<file path="src/rtl/rom_addr_sequencer.sv">
// Command sequencer for the ROM/mux/ALU concatenation datapath: buffers address bundles,
// drives the ROM address buses, waits SETTLE cycles and captures the result. Option: ROMSEQ_COUNT_EN.
module rom_addr_sequencer #(
  parameter int FIFO_DEPTH = 4,
  parameter int SETTLE     = 1
) (
  input  logic                          clk,
  input  logic                          rst,
  input  logic                          cmd_valid,
  output logic                          cmd_ready,
  input  logic [15:0]                   cmd_data,
  output logic [4:0]                    addr_rom1,
  output logic [1:0]                    addr_rom2,
  output logic [1:0]                    addr_rom3,
  output logic [1:0]                    addr_rom4,
  output logic [1:0]                    addr_rom5,
  output logic [2:0]                    addr_rom6,
  input  logic [31:0]                   cat_result,
  output logic                          res_valid,
  input  logic                          res_ready,
  output logic [31:0]                   res_data,
`ifdef ROMSEQ_COUNT_EN
  output logic [15:0]                   done_count,
`endif
  output logic [$clog2(FIFO_DEPTH):0]   fifo_count
);

  // state | meaning
  // IDLE  | no bundle in flight; pops (loads) the FIFO head when one is available
  // WAIT  | addresses driven, settle counter running down to zero
  // HOLD  | result captured, res_valid high until downstream accepts
  typedef enum logic [1:0] {IDLE, WAIT, HOLD} state_t;

  localparam int AW = $clog2(FIFO_DEPTH);
  localparam int CW = (SETTLE > 1) ? $clog2(SETTLE) : 1;
  localparam logic [AW:0]   FULL_CNT   = (AW + 1)'(FIFO_DEPTH);
  localparam logic [CW-1:0] SETTLE_TOP = CW'(SETTLE - 1);

  state_t        state, state_nxt;
  logic [15:0]   mem [FIFO_DEPTH];
  logic [AW-1:0] wr_ptr, rd_ptr;
  logic [CW-1:0] settle_cnt;
  logic          full, empty, push, pop, capture, accept;
  logic [15:0]   head;

  assign full      = (fifo_count == FULL_CNT);
  assign empty     = (fifo_count == '0);
  assign cmd_ready = !full && !rst;
  assign push      = cmd_valid && cmd_ready;
  assign head      = mem[rd_ptr];

  always_ff @(posedge clk) begin
    if (rst) state <= IDLE;
    else     state <= state_nxt;
  end

  always_comb begin
    state_nxt = state;
    pop       = 1'b0;
    capture   = 1'b0;
    accept    = 1'b0;
    unique case (state)
      IDLE: begin
        if (!empty) begin
          pop       = 1'b1;
          state_nxt = WAIT;
        end
      end
      WAIT: begin
        if (settle_cnt == '0) begin
          capture   = 1'b1;
          state_nxt = HOLD;
        end
      end
      HOLD: begin
        if (res_ready) begin
          accept = 1'b1;
          if (!empty) begin
            pop       = 1'b1;
            state_nxt = WAIT;
          end else begin
            state_nxt = IDLE;
          end
        end
      end
      default: state_nxt = IDLE;
    endcase
  end

  // Pointers are AW bits wide, so they wrap modulo the power-of-two depth.
  always_ff @(posedge clk) begin
    if (rst) begin
      wr_ptr     <= '0;
      rd_ptr     <= '0;
      fifo_count <= '0;
    end else begin
      if (push) begin
        mem[wr_ptr] <= cmd_data;
        wr_ptr      <= wr_ptr + 1'b1;
      end
      if (pop) rd_ptr <= rd_ptr + 1'b1;
      case ({push, pop})
        2'b10:   fifo_count <= fifo_count + 1'b1;
        2'b01:   fifo_count <= fifo_count - 1'b1;
        default: fifo_count <= fifo_count;
      endcase
    end
  end

  always_ff @(posedge clk) begin
    if (rst) begin
      addr_rom1  <= '0;
      addr_rom2  <= '0;
      addr_rom3  <= '0;
      addr_rom4  <= '0;
      addr_rom5  <= '0;
      addr_rom6  <= '0;
      settle_cnt <= '0;
      res_valid  <= 1'b0;
      res_data   <= '0;
    end else begin
      if (pop) begin
        addr_rom1  <= head[15:11];
        addr_rom2  <= head[10:9];
        addr_rom3  <= head[8:7];
        addr_rom4  <= head[6:5];
        addr_rom5  <= head[4:3];
        addr_rom6  <= head[2:0];
        settle_cnt <= SETTLE_TOP;
      end else if (state == WAIT && !capture) begin
        settle_cnt <= settle_cnt - 1'b1;
      end
      if (capture) begin
        res_data  <= cat_result;
        res_valid <= 1'b1;
      end else if (accept) begin
        res_valid <= 1'b0;
      end
    end
  end

`ifdef ROMSEQ_COUNT_EN
  always_ff @(posedge clk) begin
    if (rst)         done_count <= '0;
    else if (accept) done_count <= done_count + 1'b1;
  end
`endif

endmodule
</file>
<file path="config.mk">
export PLATFORM = ihp-sg13g2
export DESIGN_NAME = rom_addr_sequencer
export DESIGN_NICKNAME = d
export VERILOG_FILES = /design/src/rtl/rom_addr_sequencer.sv
export SDC_FILE = /design/constraint.sdc
export NUM_CORES = 1
export LEC_CHECK = 0
export BUFFER_PORTS_ARGS = -buffer_cell sg13g2_buf_2
export CAP_MARGIN = 15
export CORE_UTILIZATION = 50
export DETAILED_ROUTE_END_ITERATION = 10
export GPL_ROUTABILITY_DRIVEN = 0
export PLACE_DENSITY = 0.85
export SKIP_CTS_REPAIR_TIMING = 1
export SLEW_MARGIN = 30
export SYNTH_ARGS = -nofsm -noshare
export SYNTH_HDL_FRONTEND = slang
export SYNTH_SLANG_ARGS = --single-unit
</file>
<file path="constraint.sdc">
create_clock -name clk -period 1.1 [get_ports clk]
set_input_delay 0.22 -clock clk [delete_from_list [all_inputs] [get_ports clk]]
set_output_delay 0.22 -clock clk [all_outputs]
set_load 0.1 [all_outputs]
</file>
<file path="ihp-sg13g2_excerpts/config.mk">
# Some lines of ihp-sg13g2/config.mk
# The design's config.mk overrides what is set with ?=.
export DONT_USE_CELLS += \
sg13g2_lgcp_1 \
sg13g2_sighold \
sg13g2_slgcp_1 \
sg13g2_dfrbp_2
export MIN_ROUTING_LAYER    ?= Metal2
export MAX_ROUTING_LAYER    ?= Metal5
</file>
<file path="ihp-sg13g2_excerpts/tech.lef">
# Some lines of ihp-sg13g2/lef/sg13g2_tech.lef
LAYER Metal1
  TYPE ROUTING ;
  DIRECTION HORIZONTAL ;
  PITCH 0.42 ;
  WIDTH 0.16 ;
END Metal1
LAYER Metal2
  TYPE ROUTING ;
  DIRECTION VERTICAL ;
  PITCH 0.48 ;
  WIDTH 0.20 ;
END Metal2
LAYER Metal3
  TYPE ROUTING ;
  DIRECTION HORIZONTAL ;
  PITCH 0.42 ;
  WIDTH 0.20 ;
END Metal3
LAYER Metal4
  TYPE ROUTING ;
  DIRECTION VERTICAL ;
  PITCH 0.48 ;
  WIDTH 0.20 ;
END Metal4
LAYER Metal5
  TYPE ROUTING ;
  DIRECTION HORIZONTAL ;
  PITCH 0.42 ;
  WIDTH 0.20 ;
END Metal5
# Some lines of ihp-sg13g2/lef/sg13g2_stdcell.lef
SITE CoreSite
  CLASS CORE ;
  SIZE 0.48 BY 3.78 ;
END CoreSite
</file>
<file path="ihp-sg13g2_excerpts/setRC.tcl">
# Some lines of ihp-sg13g2/setRC.tcl
# kohm/um and pF/um, for estimates until the routed wires are extracted.
set_layer_rc -layer Metal2 -resistance 2.53519E-03 -capacitance 1.69121E-04
set_layer_rc -layer Metal3 -resistance 1.54329E-03 -capacitance 1.82832E-04
set_layer_rc -layer Metal4 -resistance 6.31424E-04 -capacitance 1.66454E-04
set_layer_rc -layer Metal5 -resistance 6.84051E-04 -capacitance 8.57431E-05
set_wire_rc -signal -resistance 2.07259E-03 -capacitance 1.73072E-04
set_wire_rc -clock -resistance 2.48603E-03 -capacitance 1.44812E-04
</file>
<file path="ihp-sg13g2_excerpts/cells.lib">
/* An excerpt, not the whole library; the values are those that the flow read. Cells: for some kinds
   of gate, the type with the most total area after synthesis of run 1. Some cells of the worst
   setup path after synthesis of run 1 are included. Delay tables are given for some arcs of that
   path. Other cells, attributes and tables are omitted. */
/* ihp-sg13g2/lib/sg13g2_stdcell_typ_1p20V_25C.lib */
library (sg13g2_stdcell_typ_1p20V_25C) {
  delay_model : table_lookup;
  capacitive_load_unit (1,pf);
  leakage_power_unit : "1pW";
  time_unit : "1ns";
  voltage_unit : "1V";
  nom_temperature : 25;
  nom_voltage : 1.2;
  operating_conditions (sg13g2_stdcell_typ_1p20V_25C) {
    process : 1;
    temperature : 25;
    voltage : 1.2;
  }
  lu_table_template (TIMING_DELAY_7x7ds1) {
    variable_1 : input_net_transition;
    variable_2 : total_output_net_capacitance;
  }
  cell (sg13g2_a21oi_1) {
    area : 9.072;
    cell_leakage_power : 114.477;
    pin (Y) {
      direction : "output";
      function : "!((A1*A2)+B1)";
      timing () {
        related_pin : "A2";
        timing_sense : negative_unate;
        timing_type : combinational;
        cell_rise (TIMING_DELAY_7x7ds1) {
          index_1 ("0.0186, 0.0966, 0.174, 0.3294, 0.6408, 1.263, 2.5074");
          index_2 ("0.001, 0.0234, 0.039, 0.0648, 0.108, 0.18, 0.3");
          values ( \
            "0.0549455, 0.186451, 0.276798, 0.42621, 0.675843, 1.09195, 1.7847", \
            "0.0831245, 0.219637, 0.310125, 0.459486, 0.709508, 1.12567, 1.81979", \
            "0.100136, 0.247476, 0.338835, 0.488364, 0.738427, 1.15533, 1.84734", \
            "0.12236, 0.296557, 0.393826, 0.546295, 0.796906, 1.21322, 1.90683", \
            "0.149599, 0.375366, 0.487611, 0.654506, 0.914106, 1.33362, 2.02739", \
            "0.180584, 0.486707, 0.627909, 0.826543, 1.11728, 1.56075, 2.26428", \
            "0.221985, 0.635455, 0.826465, 1.08257, 1.43728, 1.94731, 2.70578" \
          );
        }
      }
    }
    pin (A1) {
      direction : "input";
      capacitance : 0.00301392;
    }
    pin (A2) {
      direction : "input";
      capacitance : 0.00304949;
    }
    pin (B1) {
      direction : "input";
      capacitance : 0.00287829;
    }
  }
  cell (sg13g2_buf_4) {
    area : 14.5152;
    pin (X) {
      direction : "output";
      function : "A";
      timing () {
        related_pin : "A";
        timing_sense : positive_unate;
        timing_type : combinational;
        cell_rise (TIMING_DELAY_7x7ds1) {
          index_1 ("0.0186, 0.0966, 0.174, 0.3294, 0.6408, 1.263, 2.5074");
          index_2 ("0.001, 0.0936, 0.156, 0.2592, 0.432, 0.72, 1.2");
          values ( \
            "0.0708627, 0.146472, 0.190494, 0.262318, 0.382614, 0.582578, 0.915767", \
            "0.112562, 0.189354, 0.233147, 0.305124, 0.425221, 0.625319, 0.958699", \
            "0.142069, 0.221334, 0.264958, 0.336668, 0.456993, 0.657009, 0.989728", \
            "0.186016, 0.270647, 0.313167, 0.384914, 0.504516, 0.704125, 1.03711", \
            "0.250398, 0.343617, 0.387176, 0.458528, 0.576566, 0.774763, 1.10751", \
            "0.343592, 0.452729, 0.497676, 0.567669, 0.685707, 0.882699, 1.21466", \
            "0.476174, 0.609273, 0.659483, 0.731131, 0.84833, 1.04444, 1.3752" \
          );
        }
      }
    }
    pin (A) {
      direction : "input";
      capacitance : 0.00370215;
    }
  }
  cell (sg13g2_buf_8) {
    area : 23.5872;
    cell_leakage_power : 692.69;
    pin (X) {
      direction : "output";
      function : "A";
    }
    pin (A) {
      direction : "input";
      capacitance : 0.00856578;
    }
  }
  cell (sg13g2_dfrbpq_1) {
    area : 48.9888;
    cell_leakage_power : 510.516;
    pin (Q) {
      direction : "output";
      function : "IQ";
    }
    pin (CLK) {
      direction : "input";
      capacitance : 0.00276968;
    }
    pin (D) {
      direction : "input";
      capacitance : 0.00141962;
    }
    pin (RESET_B) {
      direction : "input";
      capacitance : 0.00508666;
    }
    ff (IQ,IQN) {
      clear : "RESET_B'";
      clocked_on : "CLK";
      next_state : "D";
    }
  }
  cell (sg13g2_mux2_1) {
    area : 18.144;
    cell_leakage_power : 246.339;
    pin (X) {
      direction : "output";
      function : "(!S*A0)+(S*A1)";
    }
    pin (A0) {
      direction : "input";
      capacitance : 0.00278055;
    }
    pin (A1) {
      direction : "input";
      capacitance : 0.00288461;
    }
    pin (S) {
      direction : "input";
      capacitance : 0.00505031;
    }
  }
  cell (sg13g2_nand2_1) {
    area : 7.2576;
    cell_leakage_power : 81.2456;
    pin (Y) {
      direction : "output";
      function : "!(A*B)";
    }
    pin (A) {
      direction : "input";
      capacitance : 0.00288593;
    }
    pin (B) {
      direction : "input";
      capacitance : 0.00297812;
    }
  }
}
</file>
# After elaboration in Yosys (flattened, before gate mapping)
# Memory sizes are Yosys's and may differ from the RTL's. A register that Yosys moved wholly into a read port is not among the register bits.
# Cells that the tools add are included.
# W data, S select, Z words.
# word_totals
register_bits,43
ram_bits,64
inputBits,52
output_inout_bits,53
wordCells,51
mem_count,1
# memory_table
name,words,width,rd,rd_clocked_by_memory_dff,write_ports,line,rtl
mem,4,16,1,1,1,40,logic [15:0] mem [FIFO_DEPTH];
# classes
n_addsub,5
eq_ne,8
n_mux,18
n_reduce_logical,12
# ops
operator,count
$mux W1,12
$mux W2,3
$ne A2 B2 Y1 const B,3
$pmux W2 S3,1
$pmux W3 S2,1
$add A2 B1 Y2 const B,2
$eq A2 B1 Y1 const B,2
$eq A2 B2 Y1 const B,2
$reduce_bool A2 Y1,2
$add A3 B1 Y3 const B,1
$eq A3 B3 Y1 const B,1
$logic_and A1 B1 Y1,3
$logic_not A1 Y1,3
$logic_not A3 Y1,1
$reduce_and A3 Y1,1
$sub A3 B1 Y3 const B,1
$logic_not A2 Y1,1
$pmux W1 S2,1
$reduce_or A2 Y1,1
$sub A1 B1 Y1 const B,1

# Logic depth before layout (Yosys ltp)
# Gate-level depths: netlist of run 1.
# logic_depth
ltp_word,7
mapped_depth,7

# Worst setup path before layout of run 1
# OpenSTA, ideal clock, no wires.
# synth_path
kind,reg2out
startpoint,register fifo_count[1]
endpoint,output port cmd_ready
arrival_time_ps,1355
required_ps,880
setup_slack_ps,-475
stages_incl_launch_ff,4
path_buffers,1
path_cell_list,dfrbpq_1 > buf_4 > nor2_1 > a21oi_1
# synth_between
elab_chain_cells,3
# synth_lines
element,line,rtl
"start, declared",25,output logic [$clog2(FIFO_DEPTH):0] fifo_count
"start signal, assigned",103,2'b10: fifo_count <= fifo_count + 1'b1;
"start signal, assigned",104,2'b01: fifo_count <= fifo_count - 1'b1;
"start signal, assigned",105,default: fifo_count <= fifo_count;
$eq A3 B3 Y1,46,assign full = (fifo_count == FULL_CNT);
$logic_not A1 Y1,48,assign cmd_ready = !full && !rst;
$logic_and A1 B1 Y1,48,
"end, declared",10,"output logic cmd_ready,"
# No other way between the ends.

# Final worst setup path of run 1
# layout_path
startpoint,register fifo_count[0]
endpoint,output port cmd_ready
# Same word-level chain as after synthesis.

# Use of the excerpt's cells after synthesis of run 1
# synth_cells_by_type
cell,count,area_um2
dfrbpq_1,123,6025.6
mux2_1,64,1161.2
nand2_1,86,624.2
a21oi_1,52,471.7
buf_8,6,141.5
buf_4,7,101.6
other types (22),107,1496.9
all cells,445,10022.7

# Worst setup path after synthesis of run 1, arc by arc
# OpenSTA, ideal clock, no wires.
# synth_launch
kind,reg2out
launch_clock_arrival_ns,0.0000
# synth_arcs
cell,pins,edges,in_slew_ns,load_pF,cell_delay_ns,out_arrival_ns
dfrbpq_1,CLK to Q,rise to rise,0.0000,0.1039,0.4358,0.4358
buf_4,A to X,rise to rise,0.4256,0.0208,0.2246,0.6604
nor2_1,B to Y,rise to fall,0.0554,0.0090,0.0546,0.7150
a21oi_1,A2 to Y,fall to rise,0.0427,0.1000,0.6400,1.3550
# synth_capture
arrival_time_ns,1.3550
required_ns,0.8800
setup_slack_ns,-0.4750

==> results.sh, run 1 <==
export IMPL_outcome="finished with violations"
export IMPL_violations="fanout limit"
export IMPL_crit_type="flop to primary output"
export IMPL_layout_cells_non_filler=752
export IMPL_synth_compound_area_share_pct=6.05
export IMPL_slew_headroom_pct=89.1
export IMPL_internal_power_mw=12.2
export IMPL_synthMostInstantiatedCell="dfrbpq_1"
export IMPL_reg2regPathDepth=6
export IMPL_clockBufferDepth=3
export IMPL_core_um2=19700
export IMPL_floorplan_initialDensity_pct=50.8
export IMPL_r2r_start="fifo_count[0]$_SDFFE_PP0P_"
export IMPL_die_x_um=177
export IMPL_grt_max_degree=17
export IMPL_ios=105
export IMPL_drc=0
export IMPL_htreeDepth=5
export IMPL_initialDrtViolationCount=216
export IMPL_track_usage_pct=8.66
export IMPL_antenna_left=0
export IMPL_cts_sinks=123
export IMPL_powerDensity_nw_per_um2=1120
export IMPL_syn_area_per_cell_um2=22.5
export IMPL_wire_per_inst_um=26.9
export IMPL_fin_ws_ns=0.00230
export IMPL_final_hold_violation_count=0
export IMPL_switching_share_pct=19.9
export IMPL_p_leak_nw=498
export IMPL_synth_area_mux_share_pct=17.7
export IMPL_worstPathMaxFanout=8
export IMPL_cap_viol_max_count=0
export IMPL_die_h_um=177
export IMPL_routedLengthmetal2_um=11500
export IMPL_ys_ff_latch=123
export IMPL_startpoint="fifo_count[0]$_SDFFE_PP0P_"
export IMPL_path_clk_slew_ns=0.02
export IMPL_port_buffers=104
export IMPL_synth_simple_gate_area_share_pct=10.8
export IMPL_drt_pass1_iterations=5
export IMPL_wl_metal3_um=8190
export IMPL_wl_um=20200
export IMPL_synthToLayoutAreaGrowth_pct=36.3
export IMPL_yosysSeqAreaShare_pct=60.1
export IMPL_drive_above_1_share_pct=25.3
export IMPL_numCtsBuffers=49
export IMPL_fillers=831
export IMPL_tapCellCount=0
export IMPL_clk_latency_ns=0.37
export IMPL_fin_crit_ns=1.10
export IMPL_pwr_share_comb_pct=12.5
export IMPL_dieArea_um2=31200
export IMPL_worstHoldPathType="input pin to flop"
export IMPL_start_kind="flop"
export IMPL_dr_wl_metal4_um=553
export IMPL_multi_input_area_um2=3530
export IMPL_dp_cells=692
export IMPL_end_kind="primary output"
export IMPL_overflow=0
export IMPL_finalSetupViolCount=0
export IMPL_crit_arrival_ns=0.88
export IMPL_antenna_found_initial=0
export IMPL_timing_hold_ws_ns=0.0275
export IMPL_fanout_violations=1
export IMPL_rsz0062_at_grt="true"
export IMPL_ys_warn_count=1
export IMPL_finalCritPeriodShare_pct=99.8
export IMPL_cts_root_buffer="buf_8"
export IMPL_synth_area_leaders="dfrbpq_1, mux2_1, nand2_1"
export IMPL_min_path_cells=3
export IMPL_synth_distinct_cells=28
export IMPL_syn_cell_area_um2=10000
export IMPL_via_count=4189
export IMPL_cts_tree="done"
export IMPL_pre_cts_slack_ns=-0.0330
export IMPL_hold_start="cat_result[7]"
export IMPL_power_switching_mw=3.03
export IMPL_synth_top_area_share_pct=60.1
export IMPL_synth_cells=445
export IMPL_n_antenna_cell=0
export IMPL_synth_xor_area_share_pct=0.434
export IMPL_seq_area_um2=6030
export IMPL_crit_required_ns=0.88
export IMPL_max_freq_mhz=911
export IMPL_yosysTopAreaCell="dfrbpq_1"
export IMPL_skew_ns=0.00907
export IMPL_synth_comb_area_leader="multiplexers"
export IMPL_synth_ff_type="dfrbpq_1"
export IMPL_grt_pass1_wl_um=30500
export IMPL_synth_common_cells="dfrbpq_1, nand2_1, mux2_1"
export IMPL_grt_pass1_vias=4349
export IMPL_tightest_slew_ns=0.272
export IMPL_pwr_share_seq_pct=48.0
export IMPL_num_rows=37
export IMPL_finalNetCount=800
export IMPL_vdd_ir_drop_max_uv=10100
export IMPL_clockPowerShare_pct=39.5
export IMPL_fin_tns_setup_ns=0
export IMPL_slew_violations=0
export IMPL_dpl_hpwl_um=14700
export IMPL_routed_via_density=5.57
[cell usage in the layout, fill, tap and decap left out, types with 2 or more instances in the layout]
master / n
nand2b_1: 20
tiehi: 123
a221oi_1: 3
buf_16: 17
inv_1: 11
o21ai_1: 7
xnor2_1: 3
dfrbpq_2: 3
nor4_1: 3
buf_2: 110
nand2_1: 84
nor3_1: 4
buf_4: 7
dfrbpq_1: 120
buf_8: 43
mux2_1: 64
nand2_2: 2
nand3b_1: 2
and2_1: 4
nor2b_2: 2
mux4_1: 16
nor2_1: 6
a21oi_2: 2
buf_1: 37
a21oi_1: 51
[cell type report]
class / instances / area share [%]
clock inverters: 5 / 0.199
multi-input cells: 281 / 25.8
inverters: 6 / 0.239
tie cells: 123 / 6.53
flip-flops and latches: 123 / 44.1
clock buffers: 50 / 11.1
repair buffers: 164 / 12.0
[power groups by stage]
stage,Sequential (mW),Clock [mW],Combinational [mW]
after floorplan,7.72,0,0.998
after global placement,7.32,0,1.79
after detailed placement,7.37,0,1.83
after CTS,7.33,6.06,1.86
after global routing,7.38,6.31,2.02
final,7.33,6.02,1.91
[logic make-up (layout without fill, tap and decap cells)]
family          Yosys count  in the layout
compound gates           64             64
xor+xnor                  3              3
buf+inv                  40            225
flops                   123            123
mux                      80             80
other cells               1            123
simple gates            134            134
[worst max-delay path, stage by stage, from the launching register on]
cell	delay, ns
dfrbpq_2	0.21
nor2_2	0.09
a21oi_2	0.10
buf_16	0.11
[sequential cells by signal, summed over array words and instances (netlist names), 2 cells and up]
| signal | flops |
|---|---|
| addr_rom6 | 3 |
| fifo_count | 3 |
| addr_rom1 | 5 |
| addr_rom2 | 2 |
| state | 2 |
| addr_rom5 | 2 |
| addr_rom3 | 2 |
| wr_ptr | 2 |
| res_data | 32 |
| mem | 64 |
| addr_rom4 | 2 |
| rd_ptr | 2 |
[path summary, 6_finish.rpt]
path	end	slack, ns
max reg2reg	mem[0][3]$_DFFE_PP_	0.03
min	res_data[7]$_SDFFE_PP0P_	0.03
max	cmd_ready	0.002
min reg2reg	res_data[7]$_SDFFE_PP0P_	0.29
[metrics by stage]
| step | cell area [um^2] | utilization [%] | total power, mW |
|---|---|---|---|
| 2_1_floorplan | 11000 | - | 8.72 |
| 4_1_cts | 13500 | 68.3 | 15.3 |
| 5_1_grt | 13700 | 69.2 | 15.7 |
| 3_5_place_dp | 11900 | 60.5 | 9.20 |
| 3_3_place_gp | 11900 | 60.5 | 9.12 |
| 6_report | 13700 | 69.2 | 15.3 |
[routing by layer]
metal	global-route usage [%]	vias to the layer above	share of wire, %
Metal1	-	2146	-
Metal2	23.3	1925	57
Metal3	12.4	114	40
Metal4	0.0872	4	2.7
Metal5	0	-	0.094
Power figures use the tool's default switching activity.
==> run 2: changes to the inputs <==
CTS_BUF_LIST = sg13g2_buf_8 sg13g2_buf_16   (was not set)
==> results.sh, run 2 (same netlist as run 1, synthesis figures left out) <==
export IMPL_outcome="finished with violations"
export IMPL_violations="fanout limit"
export IMPL_antenna_left=0
export IMPL_r2r_start="fifo_count[1]$_SDFFE_PP0P_"
export IMPL_switching_share_pct=19.9
export IMPL_startpoint="fifo_count[0]$_SDFFE_PP0P_"
export IMPL_worstReg2RegEnd="mem[0][3]$_DFFE_PP_"
export IMPL_die_x_um=177
export IMPL_reg2regPathDepth=6
export IMPL_finalNetCount=800
export IMPL_skew_ns=0.00906
export IMPL_tightest_slew_ns=0.272
export IMPL_n_antenna_cell=0
export IMPL_slew_headroom_pct=89.1
export IMPL_final_cell_mix="tiehi, dfrbpq_1, buf_2"
export IMPL_cts_sinks=123
export IMPL_cap_viol_max_count=0
export IMPL_largest_register_ff_count=64
export IMPL_r2r_setup_slack_ns=0.03
export IMPL_track_usage_pct=8.67
export IMPL_dieArea_um2=31200
export IMPL_top_register="mem"
export IMPL_end_kind="primary output"
export IMPL_fin_crit_ns=1.10
export IMPL_slew_violations=0
export IMPL_top_regs="mem: 64 flops, res_data: 32 flops, addr_rom1: 5 flops"
export IMPL_clockBufferDepth=3
export IMPL_worstHoldPathType="input pin to flop"
export IMPL_final_hold_violation_count=0
export IMPL_powerDensity_nw_per_um2=1120
export IMPL_synthToLayoutAreaGrowth_pct=36.3
export IMPL_drive_above_1_share_pct=25.3
export IMPL_fin_ws_ns=0.00387
export IMPL_pwr_share_seq_pct=48.1
export IMPL_start_kind="flop"
export IMPL_wl_um=20300
export IMPL_p_leak_nw=498
export IMPL_antenna_found_initial=0
export IMPL_drt_pass1_iterations=6
export IMPL_dpl_hpwl_um=14700
export IMPL_initialDrtViolationCount=224
export IMPL_tapCellCount=0
export IMPL_cts_root_buffer="buf_8"
export IMPL_drc=0
export IMPL_htreeDepth=5
export IMPL_worstPathMaxFanout=8
export IMPL_max_freq_mhz=912
export IMPL_rsz0062_at_grt="true"
export IMPL_pre_cts_slack_ns=-0.0330
export IMPL_ios=105
export IMPL_final_common_cell="tiehi"
export IMPL_wire_per_inst_um=26.9
export IMPL_power_switching_mw=3.03
export IMPL_clk_latency_ns=0.37
export IMPL_cts_tree="done"
export IMPL_grt_pass1_wl_um=30500
export IMPL_numCtsBuffers=49
export IMPL_overflow=0
export IMPL_crit_required_ns=0.88
export IMPL_path_clk_slew_ns=0.02
export IMPL_num_rows=37
export IMPL_grt_max_degree=17
export IMPL_fin_tns_setup_ns=0
export IMPL_port_buffers=104
export IMPL_critPathCapture="cmd_ready"
export IMPL_die_h_um=177
export IMPL_grt_pass1_vias=4357
export IMPL_internal_power_mw=12.2
export IMPL_crit_arrival_ns=0.88
export IMPL_crit_type="flop to primary output"
export IMPL_vdd_ir_drop_max_uv=9890
export IMPL_routed_via_density=5.54
export IMPL_clockPowerShare_pct=39.4
export IMPL_finalPower_mw=15.2
export IMPL_floorplan_initialDensity_pct=50.8
export IMPL_via_count=4163
export IMPL_finalCritPeriodShare_pct=99.6
export IMPL_core_um2=19700
export IMPL_fanout_violations=1
export IMPL_pwr_share_comb_pct=12.5
export IMPL_finalSetupViolCount=0
-- run 2: through the flow --
| stage | util [%] | cell area [um^2] | cells | hold WS, ns |
|---|---|---|---|---|
| after floorplan | - | 11000 | 567 | 0.296 |
| after global placement | 60.5 | 11900 | 692 | 0.284 |
| after detailed placement | 60.5 | 11900 | 692 | 0.289 |
| after CTS | 68.3 | 13500 | 747 | 0.00327 |
| after global routing | 69.2 | 13700 | 752 | 0.00154 |
| final | 69.2 | 13700 | 752 | 0.0266 |
-- run 2: worst max-delay path, stage by stage (launching register included) --
cell	delay, ns
dfrbpq_2	0.21
nor2_2	0.09
a21oi_2	0.10
buf_16	0.11
-- run 2: worst min path at each step --
| stage | slack [ns] | startpoint | cells past startpoint | to |
|---|---|---|---|---|
| global route | 0.002 | cat_result[1] | 3 | res_data[1]$_SDFFE_PP0P_ |
| detailed placement | 0.29 | res_data[7]$_SDFFE_PP0P_ | 2 | res_data[7]$_SDFFE_PP0P_ |
| floorplan | 0.30 | settle_cnt$_SDFFE_PP0P_ | 2 | settle_cnt$_SDFFE_PP0P_ |
| CTS | 0.003 | cat_result[3] | 3 | res_data[3]$_SDFFE_PP0P_ |
| finish | 0.03 | cat_result[1] | 3 | res_data[1]$_SDFFE_PP0P_ |
| global placement | 0.28 | res_data[1]$_SDFFE_PP0P_ | 2 | res_data[1]$_SDFFE_PP0P_ |
-- run 2: final cells by class --
class | instances | area, um^2
Inverter | 6 | 32.7
Multi-Input combinational cell | 281 | 3530
Clock buffer | 49 | 1500
Tie cell | 123 | 893
Timing Repair Buffer | 164 | 1640
Fill cell | 831 | 6080
Clock inverter | 6 | 32.7
Sequential cell | 123 | 6030
-- run 2: power groups by stage --
stage | clock [mW] | combinational, mW | sequential, mW
global placement | 0 | 1.79 | 7.32
finish | 6.01 | 1.91 | 7.33
CTS | 6.06 | 1.86 | 7.33
detailed placement | 0 | 1.83 | 7.37
global route | 6.31 | 2.02 | 7.38
floorplan | 0 | 0.998 | 7.72
-- run 2: metal layers --
metal / track usage (%) / vias up / wire length [um]
Metal5: 0 / - / 0
Metal1: - / 2143 / -
Metal3: 12.5 / 104 / 8170
Metal4: 0.0872 / 0 / 589
Metal2: 23.4 / 1916 / 11500
